==> config.mk <==
export PLATFORM = asap7
export DESIGN_NAME = bcm_inv
export DESIGN_NICKNAME = d
export VERILOG_FILES = /design/src/rtl/bcm_inv.sv
export SDC_FILE = /design/constraint.sdc
export NUM_CORES = 1
export LEC_CHECK = 0
export BUFFER_PORTS_ARGS = -buffer_cell BUFx4_ASAP7_75t_R
export CAP_MARGIN = 20
export CELL_PAD_IN_SITES_DETAIL_PLACEMENT = 1
export CELL_PAD_IN_SITES_GLOBAL_PLACEMENT = 2
export CORE_UTILIZATION = 34
export CORNER = BC
export DETAILED_ROUTE_END_ITERATION = 8
export PLACE_DENSITY = 0.78
export SLEW_MARGIN = 10
export SYNTH_ARGS = -nofsm -noshare
export SYNTH_HDL_FRONTEND = slang
export SYNTH_SLANG_ARGS = --single-unit
==> constraint.sdc <==
# times in ps, capacitances in fF
create_clock -name clk -period 179 [get_ports clk]
set_input_delay 17.9 -clock clk [delete_from_list [all_inputs] [get_ports clk]]
set_output_delay 17.9 -clock clk [all_outputs]
set_load 10 [all_outputs]
==> src/rtl/bcm_inv.sv <==
// bcm_inv: enumerates every 3-bit input that the bcm map sends to a given 2-bit code, ascending, over valid/ready
module bcm_inv #(
  parameter logic [15:0] MAP = 16'h0F37
) (
  input  logic       clk,
  input  logic       rst_b,
  input  logic       req_valid,
  output logic       req_ready,
  input  logic [1:0] req_code,
  output logic       rsp_valid,
  input  logic       rsp_ready,
  output logic [2:0] rsp_data,
  output logic       rsp_last,
  output logic       rsp_none,
  output logic [3:0] rsp_count
);
  typedef enum logic {IDLE, EMIT} state_e;
  state_e     state_q, state_d;
  logic [7:0] mask_q, mask_d, match;
  logic [3:0] count_q, count_d, pop;
  logic [2:0] low;
  logic       emit, last;
  // descending scan so the lowest set index of the mask wins
  always_comb begin
    match = '0;
    pop = '0;
    low = '0;
    for (int k = 7; k >= 0; k--) begin
      match[k] = MAP[2*k +: 2] == req_code;
      pop = pop + 4'(match[k]);
      if (mask_q[k]) low = 3'(k);
    end
  end
  assign emit = state_q == EMIT;
  assign last = (mask_q & (mask_q - 8'd1)) == 8'd0;
  assign req_ready = !emit;
  assign rsp_valid = emit;
  assign rsp_data = low;
  assign rsp_last = emit && last;
  assign rsp_none = emit && mask_q == 8'd0;
  assign rsp_count = count_q;
  always_comb begin
    state_d = state_q;
    mask_d = mask_q;
    count_d = count_q;
    if (!emit && req_valid) begin
      state_d = EMIT;
      mask_d = match;
      count_d = pop;
    end else if (emit && rsp_ready) begin
      mask_d = mask_q & (mask_q - 8'd1);
      state_d = last ? IDLE : EMIT;
    end
  end
  always_ff @(posedge clk) begin
    if (!rst_b) begin
      state_q <= IDLE;
      mask_q <= '0;
      count_q <= '0;
    end else begin
      state_q <= state_d;
      mask_q <= mask_d;
      count_q <= count_d;
    end
  end
endmodule

==> summary.txt, run 1 <==
STA
  • Post-route setup slack: -23.4 ps
  • TNS Setup: -66.4 ps
  • Maximum clock rate: 4940 MHz
  • Post-Route Skew: roughly 1.9 ps
  • Final setup fails: 5
  • Unrepaired setup endpoints after global routing: yes
  • Period utilization: 113%
  • Min Tclk post-route: 202 ps
  • Max transition margin: 86.9%
  • Actual slew at the worst max-slew pin: 42.0 ps
  • Fin. Hold Viols: 0
  • Final slew viol count: 0

Cells and area
  • # diodes: 0
  • Footprint of the multi-input gates: ~6.4 sq um
  • Nets@finish: 130
  • Storage cell area: approximately 3.6 sq um
  • Layout cell share with drive strength beyond 1: roughly 56%
  • Area growth, synth to finish: 40.1%
  • Post-layout util: 48.7%
  • Cell area after layout: 15.8 sq um
  • FILL cells: 229

Floorplan
  • Die Area: 60.2 sq um
  • Starting Density: 34.8%
  • Die height: 7.76 um
  • Io pins: 17
  • Die W: 7.76 um
  • Rows: 21
  • Core area: 32.5 sq um

Global route
  • Vias in the first global route: 905
  • First-pass GRT wire length: 409 um
  • Largest net degree at the start of global routing: 11
  • Gr usage total: 5.52%
  • GR Overflow Total: 0

Drt
  • ANT nets after route: 0
  • Uppermost routed layer: M5
  • Drt via density: 5.50
  • WL per Instance: 1.62 um
  • M3 WL post-DR: 132 um
  • M4 wire length: approximately 20 um
  • DR iter-0 viols: 9
  • Routed WL: 267 um
  • WL M2: 104 um
  • DRC violations left: 0
  • Drt first pass iters: 2
  • Via count: 907

Clock network
  • Root buf cell: BUFx2
  • CTS clock-pin slew for the worst setup and hold paths: 18 ps
  • CTS tree: done
  • TritonCTS buffer count: 3
  • Clock sink total: 12
  • Hold-fix buffer count after cts: 0
  • H-tree depth: 1
  • Max clock buf depth: 2
  • Skew-Pair Late Insertion Delay: 31 ps

Power
  • Worst VDD drop: 9000 uV
  • PD cells: 21700 mW/mm^2
  • Leakage: 0.0118 uW

Status
  • Status: complete, but fails checks
  • Failing checks: setup timing

Min path
  • HP Class: primary input to register

Yosys
  • Post-synth top area cell: DFFHQNx1
  • Register bit count reported by yosys: 12
  • Synth unique cells: 27
  • Post-Syn Instances: 92
  • Syn_nets: 98
  • Syn. warnings: 1
  • Seq/Total Area, Yosys: 31.0%
  • Syn Area/Cell: around 0.12 sq um
  • Synth top area share: 31.0%
  • Cell Area, Synth: around 11 sq um
  • Ranking of synthesized cells by area: DFFHQNx1 31%, OA21x2 8.1%, AND3x1 6.2%

Setup path
  • Arr. time, crit path: 185 ps
  • CP endpoint kind: output pin
  • Crit Path Category: register to output pin
  • CP Data Required Time: 161 ps
  • Crit Path Max Fanout: 3
  • Startpoint Class: register
  • R2R Setup Slk: 24 ps

Placement
  • Placed Area: about 14 sq um
  • Port buffer count: 15
  • Post-placement setup slack: 3.52 ps
  • DP HPWL: 184 um
  • Placer Congestion: 0.470

Run
  • Max Cap Viol: 0
-- synth_stat cells --
library cell	n
TIELOx1	1
DFFHQNx1	12
OR3x1	1
AOI21x1	6
AOI221x1	2
OR2x2	2
OA211x2	3
AO21x2	1
AND4x1	2
OAI21x1	2
AO32x1	1
BUFx3	2
NAND2x1	6
OR3x2	1
BUFx5	1
AND2x2	3
NOR2x1	4
MAJx2	2
AND3x1	8
INVx1	10
OA21x2	9
AND5x2	1
INVx2	1
BUFx2	2
AND2x4	1
AO21x1	5
BUFx6f	3
-- per-stage QoR --
step | total power, uW | hold WS [ps] | std cells
6_report | 342 | 8.38 | 165
5_1_grt | 352 | 7.40 | 165
4_1_cts | 341 | 7.79 | 161
3_5_place_dp | 255 | 43.9 | 151
3_3_place_gp | 255 | 44.0 | 151
2_1_floorplan | 226 | 29.8 | 92
-- routing by layer --
| metal | track usage [%] | vias up |
|---|---|---|
| M4 | 2.24 | 10 |
| M6 | 0 | 0 |
| M7 | 0 | - |
| M3 | 10.9 | 37 |
| M1 | - | 373 |
| M5 | 2.54 | 0 |
| M2 | 11.5 | 487 |
-- area by class of cell --
type | instances | share of cell area, %
multi-input combinational | 60 | 40.3
tie | 1 | 0.277
tap | 42 | 7.75
sequential | 12 | 22.5
clock buffer | 4 | 2.12
timing repair buffer | 35 | 23.6
inverter | 11 | 3.41
-- cells in the final DEF, fill, tap and decap left out, types with 2 or more instances in the layout --
master / n
INVx2: 2
AND2x2: 3
OR2x2: 2
INVx1: 8
AND4x1: 2
AOI21x1: 6
AND3x1: 8
BUFx4: 10
OAI21x1: 2
AO21x1: 5
OA211x2: 3
NOR2x1: 4
DFFHQNx2: 4
MAJx2: 2
AOI221x1: 2
DFFHQNx1: 8
NAND2x1: 6
BUFx2: 3
BUFx6f: 9
OA21x2: 9
BUFx3: 16
-- cell families after synthesis --
kind of cell / share of synthesized area [%]
compound gates: 28.9
fa+ha+maj: 2.33
buf+inv: 12.1
flops: 31.0
other cells: 0.388
simple gates: 25.2
-- path summary, 6_finish.rpt --
check                    start      endpoint  cells past startpoint
hold reg to reg   rsp_count[1]  rsp_count[1]                      3
hold / removal           rst_b     mask_q[2]                      2
setup / recovery     mask_q[3]      rsp_last                      6
setup reg to reg     rsp_valid     mask_q[4]                      6
-- flip-flops by register name, indices dropped and copies added (netlist names) --
register and count:
mask_q 8, rsp_count 3, rsp_valid 1
-- worst max-delay path, cell delays in order (launching register included) --
cell and delay [ps]:
DFFHQNx1 45, AND5x2 34, AND3x1 21, AO21x2 15, OAI21x1 10, NOR2x1 10, BUFx6f 17
-- what timing repair did --
action                     CTS  global route
pin swaps                    5             4
setup endpoints to repair    5             5
hold endpoints to repair     0             0
setup buffers                6             5
cloned                       0             0
gates resized for setup     15             4
-- report_power, final --
group / switching (uW) / total (uW) / leakage [uW] / internal [uW]
Combinational: 82.7 / 153 / 0.00950 / 70.2
Clock: 37.1 / 73.1 / 0.000217 / 36.0
Sequential: 6.53 / 116 / 0.00212 / 110
Total: 126 / 342 / 0.0118 / 216
Note: power is estimated with default switching activity, not from simulation.
==> run 2: changes to the inputs <==
--- a/config.mk
+++ b/config.mk
@@ -12,6 +12,7 @@
 export CORE_UTILIZATION = 34
 export CORNER = BC
 export DETAILED_ROUTE_END_ITERATION = 8
+export GPL_TIMING_DRIVEN = 0
 export PLACE_DENSITY = 0.78
 export SLEW_MARGIN = 10
 export SYNTH_ARGS = -nofsm -noshare
==> constraint.sdc (replaced) <==
# times in ps, capacitances in fF
create_clock -name clk -period 190 [get_ports clk]
set_input_delay 19 -clock clk [delete_from_list [all_inputs] [get_ports clk]]
set_output_delay 19 -clock clk [all_outputs]
set_load 10 [all_outputs]
==> run 2 against run 1 <==
  * The flow still finishes with violations (setup timing)
  * Sequential cell count unchanged
  * Register-to-register slack about the same
  * Die area unchanged
  * Worst hold slack better by 1.1 ps
  * Clock skew is 0.86 ps higher
  * Wire length shrank 8.6%
  * Utilization is 2.1 points lower
  * Sequential share of layout area is 0.90 points higher
  * Combinational power is 9.8% lower
  * Final cell count down 2.4%
  * Worst setup slack better by 5.1 ps
  * Critical endpoint unchanged
  * Highest routed layer unchanged
==> summary.txt, run 2 (synthesized netlist as in run 1, its figures left out) <==
Setup path
  • R2R Path Start: rsp_valid
  • CP endpoint kind: output pin
  • CP Data Required Time: ~170 ps
  • Arr. time, crit path: between 150 and 200 ps
  • Crit. Startpoint: mask_q[0]
  • Crit Path Max Fanout: 3
  • Crit Path Category: register to output pin
  • Startpoint Class: register

Power
  • Combinational power share: between 40% and 50%
  • Int Power: 193 uW
  • Switching share of power: 37.1%
  • Worst VDD drop: 8040 uV
  • Psw: 114 uW
  • Leakage: 0.0108 uW
  • PD cells: 20300 mW/mm^2
  • Clk pwr share: 19.6%
  • Reg power frac: 35.4%

Placement
  • Port buffer count: 14
  • Post-placement setup slack: roughly 1.8 ps
  • Placed Cells: 148
  • Placer Congestion: 0.498
  • DP HPWL: between 150 and 200 um

Floorplan
  • Die Area: 60.2 sq um
  • Die height: 7.76 um
  • Rows: 21
  • Die W: 7.76 um
  • Core area: about 32 sq um
  • Io pins: 17
  • Starting Density: 34.8%

Drt
  • Drt first pass iters: 2
  • ANT nets after route: 0
  • WL per Instance: around 1.5 um
  • Drt via density: 5.45
  • DR iter-0 viols: 9
  • DRC violations left: 0
  • Routed WL: around 240 um
  • Via count: 877

STA
  • Post-route setup slack: -18.3 ps
  • Final setup fails: 2
  • Fin. Hold Viols: 0
  • Final slew viol count: 0
  • Actual slew at the worst max-slew pin: 39.4 ps
  • Min Tclk post-route: 208 ps
  • Post-Route Skew: 2.77 ps
  • Unrepaired setup endpoints after global routing: yes
  • Period utilization: 110%
  • Fin Hold WS: approximately 9.5 ps
  • Max transition margin: 87.7%
  • Maximum clock rate: 4800 MHz

Clock network
  • CTS clock-pin slew for the worst setup and hold paths: 18 ps
  • Max clock buf depth: 2
  • Hold-fix buffer count after cts: 0
  • H-tree depth: 1
  • CTS tree: done
  • Root buf cell: BUFx2
  • Skew-Pair Late Insertion Delay: 31 ps
  • TritonCTS buffer count: 3
  • Clock sink total: 12

Run
  • Max Cap Viol: 0

Min path
  • HP Class: primary input to register
  • Min-delay src: rst_b

Global route
  • M4 Use GR: 2.24%
  • GR Overflow Total: 0
  • Largest net degree at the start of global routing: 11
  • Grt M2 use: 11.2%
  • Vias in the first global route: 900
  • M3 GRT Util: 11.6%
  • First-pass GRT wire length: 419 um
  • GR peak layer: M3
  • Gr usage total: under 10%

Cells and area
  • Most common cell after layout, fill and taps aside: BUFx3
  • Final Non-Filler Cells: 161
  • # diodes: 0
  • Area growth, synth to finish: 34.1%
  • Max reg flops: 8
  • Nets@finish: around 130
  • Most frequent cells in the layout: 13 x BUFx3, 10 x BUFx4, 9 x INVx1, 9 x OA21x2, 9 x DFFHQNx1
  • Layout cell share with drive strength beyond 1: 52.9%
  • Register bank with the most flops: mask_q

Status
  • Failing checks: setup timing
  • Status: complete, but fails checks
## run 2: timing repair
action / 4_1_cts / 5_1_grt
setup endpoints to repair: 3 / 4
setup buffers: 8 / 3
endpoints found under the hold margin: 0 / 0
resized for setup: 7 / 4
pin swaps: 3 / 4
## run 2: metrics by stage
| stage | total power, uW | area (sq um) | util, % | setup TNS (ps) |
|---|---|---|---|---|
| 6_report | 307 | 15.1 | 46.6 | -32.5 |
| 5_1_grt | 317 | 15.1 | 46.6 | -45.6 |
| 4_1_cts | 306 | 15.1 | 46.5 | -25.1 |
| 3_5_place_dp | 239 | 14.0 | 43.0 | 0 |
| 3_3_place_gp | 238 | 14.0 | 43.0 | 0 |
| 2_1_floorplan | 212 | 11.3 | - | 0 |
## run 2: per-layer routing
metal / share of wire, % / routed length [um]
M2: 40 / 98
M3: 50 / 122
M4: 5.7 / 14
M5: 3.3 / 8
M6: 0 / 0
M7: 0 / 0
## run 2: cell type report
class / count / area, sq um
Buffer: 6 / 0.583
Clock buffer: 4 / 0.292
Fill cell: 223 / 17.3
Inverter: 11 / 0.510
Multi-Input combinational cell: 60 / 6.37
Sequential cell: 12 / 3.54
Tap cell: 42 / 1.22
Tie cell: 1 / 0.0437
Timing Repair Buffer: 25 / 2.57
## run 2: path summary, 6_finish.rpt
kind | endpoint | slack (ps) | cells past startpoint
max reg2reg | mask_q[2] | 25 | 5
max | rsp_last | -18 | 7
min reg2reg | mask_q[5] | 56 | 2
min | mask_q[6] | 9 | 2
## run 2: power by group through the flow
| stage | sequential [uW] | combinational [uW] | clock [uW] |
|---|---|---|---|
| final | 109 | 138 | 60.4 |
| after global routing | 109 | 143 | 64.6 |
| after CTS | 108 | 136 | 61.3 |
| after detailed placement | 112 | 127 | 0 |
| after global placement | 112 | 127 | 0 |
| after floorplan | 114 | 98.4 | 0 |
## run 2: worst max-delay path, cell delays in order (launching register included)
cell and delay (ps):
DFFHQNx1 37, BUFx3 15, AND5x2 32, AND3x1 21
AO21x2 14, OAI21x1 11, NOR2x1 11, BUFx6f 17
==> run 3: changes to the inputs <==
--- a/config.mk
+++ b/config.mk
@@ -11,6 +11,7 @@
 export CELL_PAD_IN_SITES_GLOBAL_PLACEMENT = 2
 export CORE_UTILIZATION = 34
 export CORNER = BC
+export CTS_BUF_LIST = BUFx16f_ASAP7_75t_R
 export DETAILED_ROUTE_END_ITERATION = 8
 export GPL_TIMING_DRIVEN = 0
 export PLACE_DENSITY = 0.78
==> run 3 against run 2 <==
  * The flow still finishes with violations (setup timing)
  * Wire length is 3.3% higher
  * Final area is 6.5% higher
  * Utilization is 3.0 points higher
  * Combinational power hardly changed
  * Fmax is 1.5% higher
  * Global-route usage is 0.23 points higher
  * Final cell count is 1.9% higher
  * Die area stayed put
  * Non-clock buffer count is 3 higher
  * Critical path depth stayed put
  * Critical endpoint unchanged
==> summary.txt, run 3 (synthesized netlist as in run 1, its figures left out) <==
STA
  • Unrepaired setup endpoints after global routing: yes
  • Period utilization: 108%
  • Post-Route Skew: 0.790 ps
  • Min Tclk post-route: 205 ps
  • Final setup fails: 1
  • TNS Setup: -15.2 ps
  • Maximum clock rate: 4870 MHz
  • Max transition margin: approximately 86%
  • Post-route setup slack: -15.2 ps
  • Fin. Hold Viols: 0
  • Actual slew at the worst max-slew pin: 43.2 ps
  • Final slew viol count: 0

Global route
  • Vias in the first global route: 932
  • Gr usage total: a little under 6%
  • First-pass GRT wire length: 430 um
  • GR Overflow Total: 0
  • Largest net degree at the start of global routing: 11

Drt
  • Routed WL: roughly 250 um
  • Drt first pass iters: 2
  • DRC violations left: 0
  • Drt via density: 5.42
  • ANT nets after route: 0
  • WL per Instance: 1.54 um
  • Uppermost routed layer: M5
  • DR iter-0 viols: 11
  • M3 WL post-DR: approximately 130 um
  • WL M2: roughly 95 um
  • Via count: 889
  • M4 wire length: 18 um

Run
  • Max Cap Viol: 0

Setup path
  • Startpoint Class: register
  • CP endpoint kind: output pin
  • Crit Path Category: register to output pin
  • Arr. time, crit path: 186 ps
  • Crit Path Max Fanout: 4
  • CP Data Required Time: 171 ps

Status
  • Failing checks: setup timing
  • Status: complete, but fails checks

Floorplan
  • Starting Density: 34.8%
  • Io pins: 17
  • Die Area: 60.2 sq um
  • Core area: roughly 32 sq um
  • Die W: 7.76 um
  • Die height: 7.76 um
  • Rows: 21

Clock network
  • CTS tree: done
  • Hold-fix buffer count after cts: 0
  • H-tree depth: 1
  • TritonCTS buffer count: 3
  • Root buf cell: BUFx16f
  • CTS clock-pin slew for the worst setup and hold paths: 6 ps
  • Skew-Pair Late Insertion Delay: about 27 ps
  • Max clock buf depth: 2
  • Clock sink total: 12

Min path
  • HP Class: primary input to register

Cells and area
  • FILL cells: approximately 220
  • Register bank with the most flops: mask_q
  • Area growth, synth to finish: 42.8%
  • Most common cell after layout, fill and taps aside: BUFx3
  • Final Non-Filler Cells: 164
  • Max reg flops: 8
  • Nets@finish: 129
  • Most frequent cells in the layout: 14 x BUFx3, 12 x BUFx4, 11 x INVx1, 10 x DFFHQNx1, 9 x OA21x2
  • # diodes: 0
  • Layout cell share with drive strength beyond 1: 51.6%

Power
  • Leakage: 0.0122 uW
  • PD cells: 27100 mW/mm^2
  • Worst VDD drop: 10700 uV

Placement
  • DP HPWL: 173 um
  • Placer Congestion: about 0.5
  • Placed Cells: 148
  • Port buffer count: 14
run 3: changes by cell type in the layout (fill, tap and decap cells not counted), sizes merged:
cell,change
BUF,+2
INV,+1
run 3: final cells by class:
cell class,count,area (sq um),share of cell area (%)
multi-input cells,60,6.37,39.5
well taps,42,1.22,7.60
clock buffers,3,0.962,5.97
clock inverters,1,0.0437,0.271
repair buffers,27,2.65,16.5
inverters,11,0.496,3.08
tie cells,1,0.0437,0.271
flip-flops and latches,12,3.53,21.9
plain buffers,7,0.787,4.89
run 3: power by group:
part / switching [uW] / total, uW / internal, uW
sequential: 5.63 / 110 / 105
clock: 45.2 / 190 / 145
combinational: 75.4 / 136 / 60.2
run 3: critical path, cell delays in order, from the launching register on:
cell      delay, ps
DFFHQNx1         37
BUFx6f           15
AND5x2           30
AND3x1           21
AO21x2           14
OAI21x1          11
NOR2x1           11
BUFx6f           17
run 3: per-layer routing:
metal	vias up	global-route usage (%)
M6	0	0
M4	10	2.45
M5	0	2.69
M2	472	11.1
M1	371	-
M3	36	12.2
M7	-	0
run 3: worst paths after layout:
| check | cells after the start | startpoint | slack, ps | end |
|---|---|---|---|---|
| worst max-delay path | 7 | mask_q[2] | -15 | rsp_last |
| worst min-delay path | 2 | rst_b | 16 | mask_q[2] |
| worst max register to register | 5 | rsp_valid | 25 | mask_q[4] |
| worst min register to register | 2 | mask_q[5] | 56 | mask_q[5] |
run 3: stage by stage:
stage / hold WS [ps] / setup slack, ps / util [%] / power [uW] / instance area, sq um
floorplan: 30.9 / 5.69 / - / 212 / 11.3
global placement: 44.9 / 2.42 / 43.0 / 238 / 14.0
detailed placement: 44.7 / 1.77 / 43.0 / 239 / 14.0
CTS: 15.9 / -16.0 / 49.3 / 437 / 16.0
global route: 16.6 / -19.7 / 49.6 / 446 / 16.1
finish: 15.6 / -15.2 / 49.6 / 436 / 16.1
run 3: repair_timing:
action	4_1_cts	5_1_grt
setup buffers	10	3
setup endpoints to repair	2	3
resized for setup	6	0
pin swaps	1	1
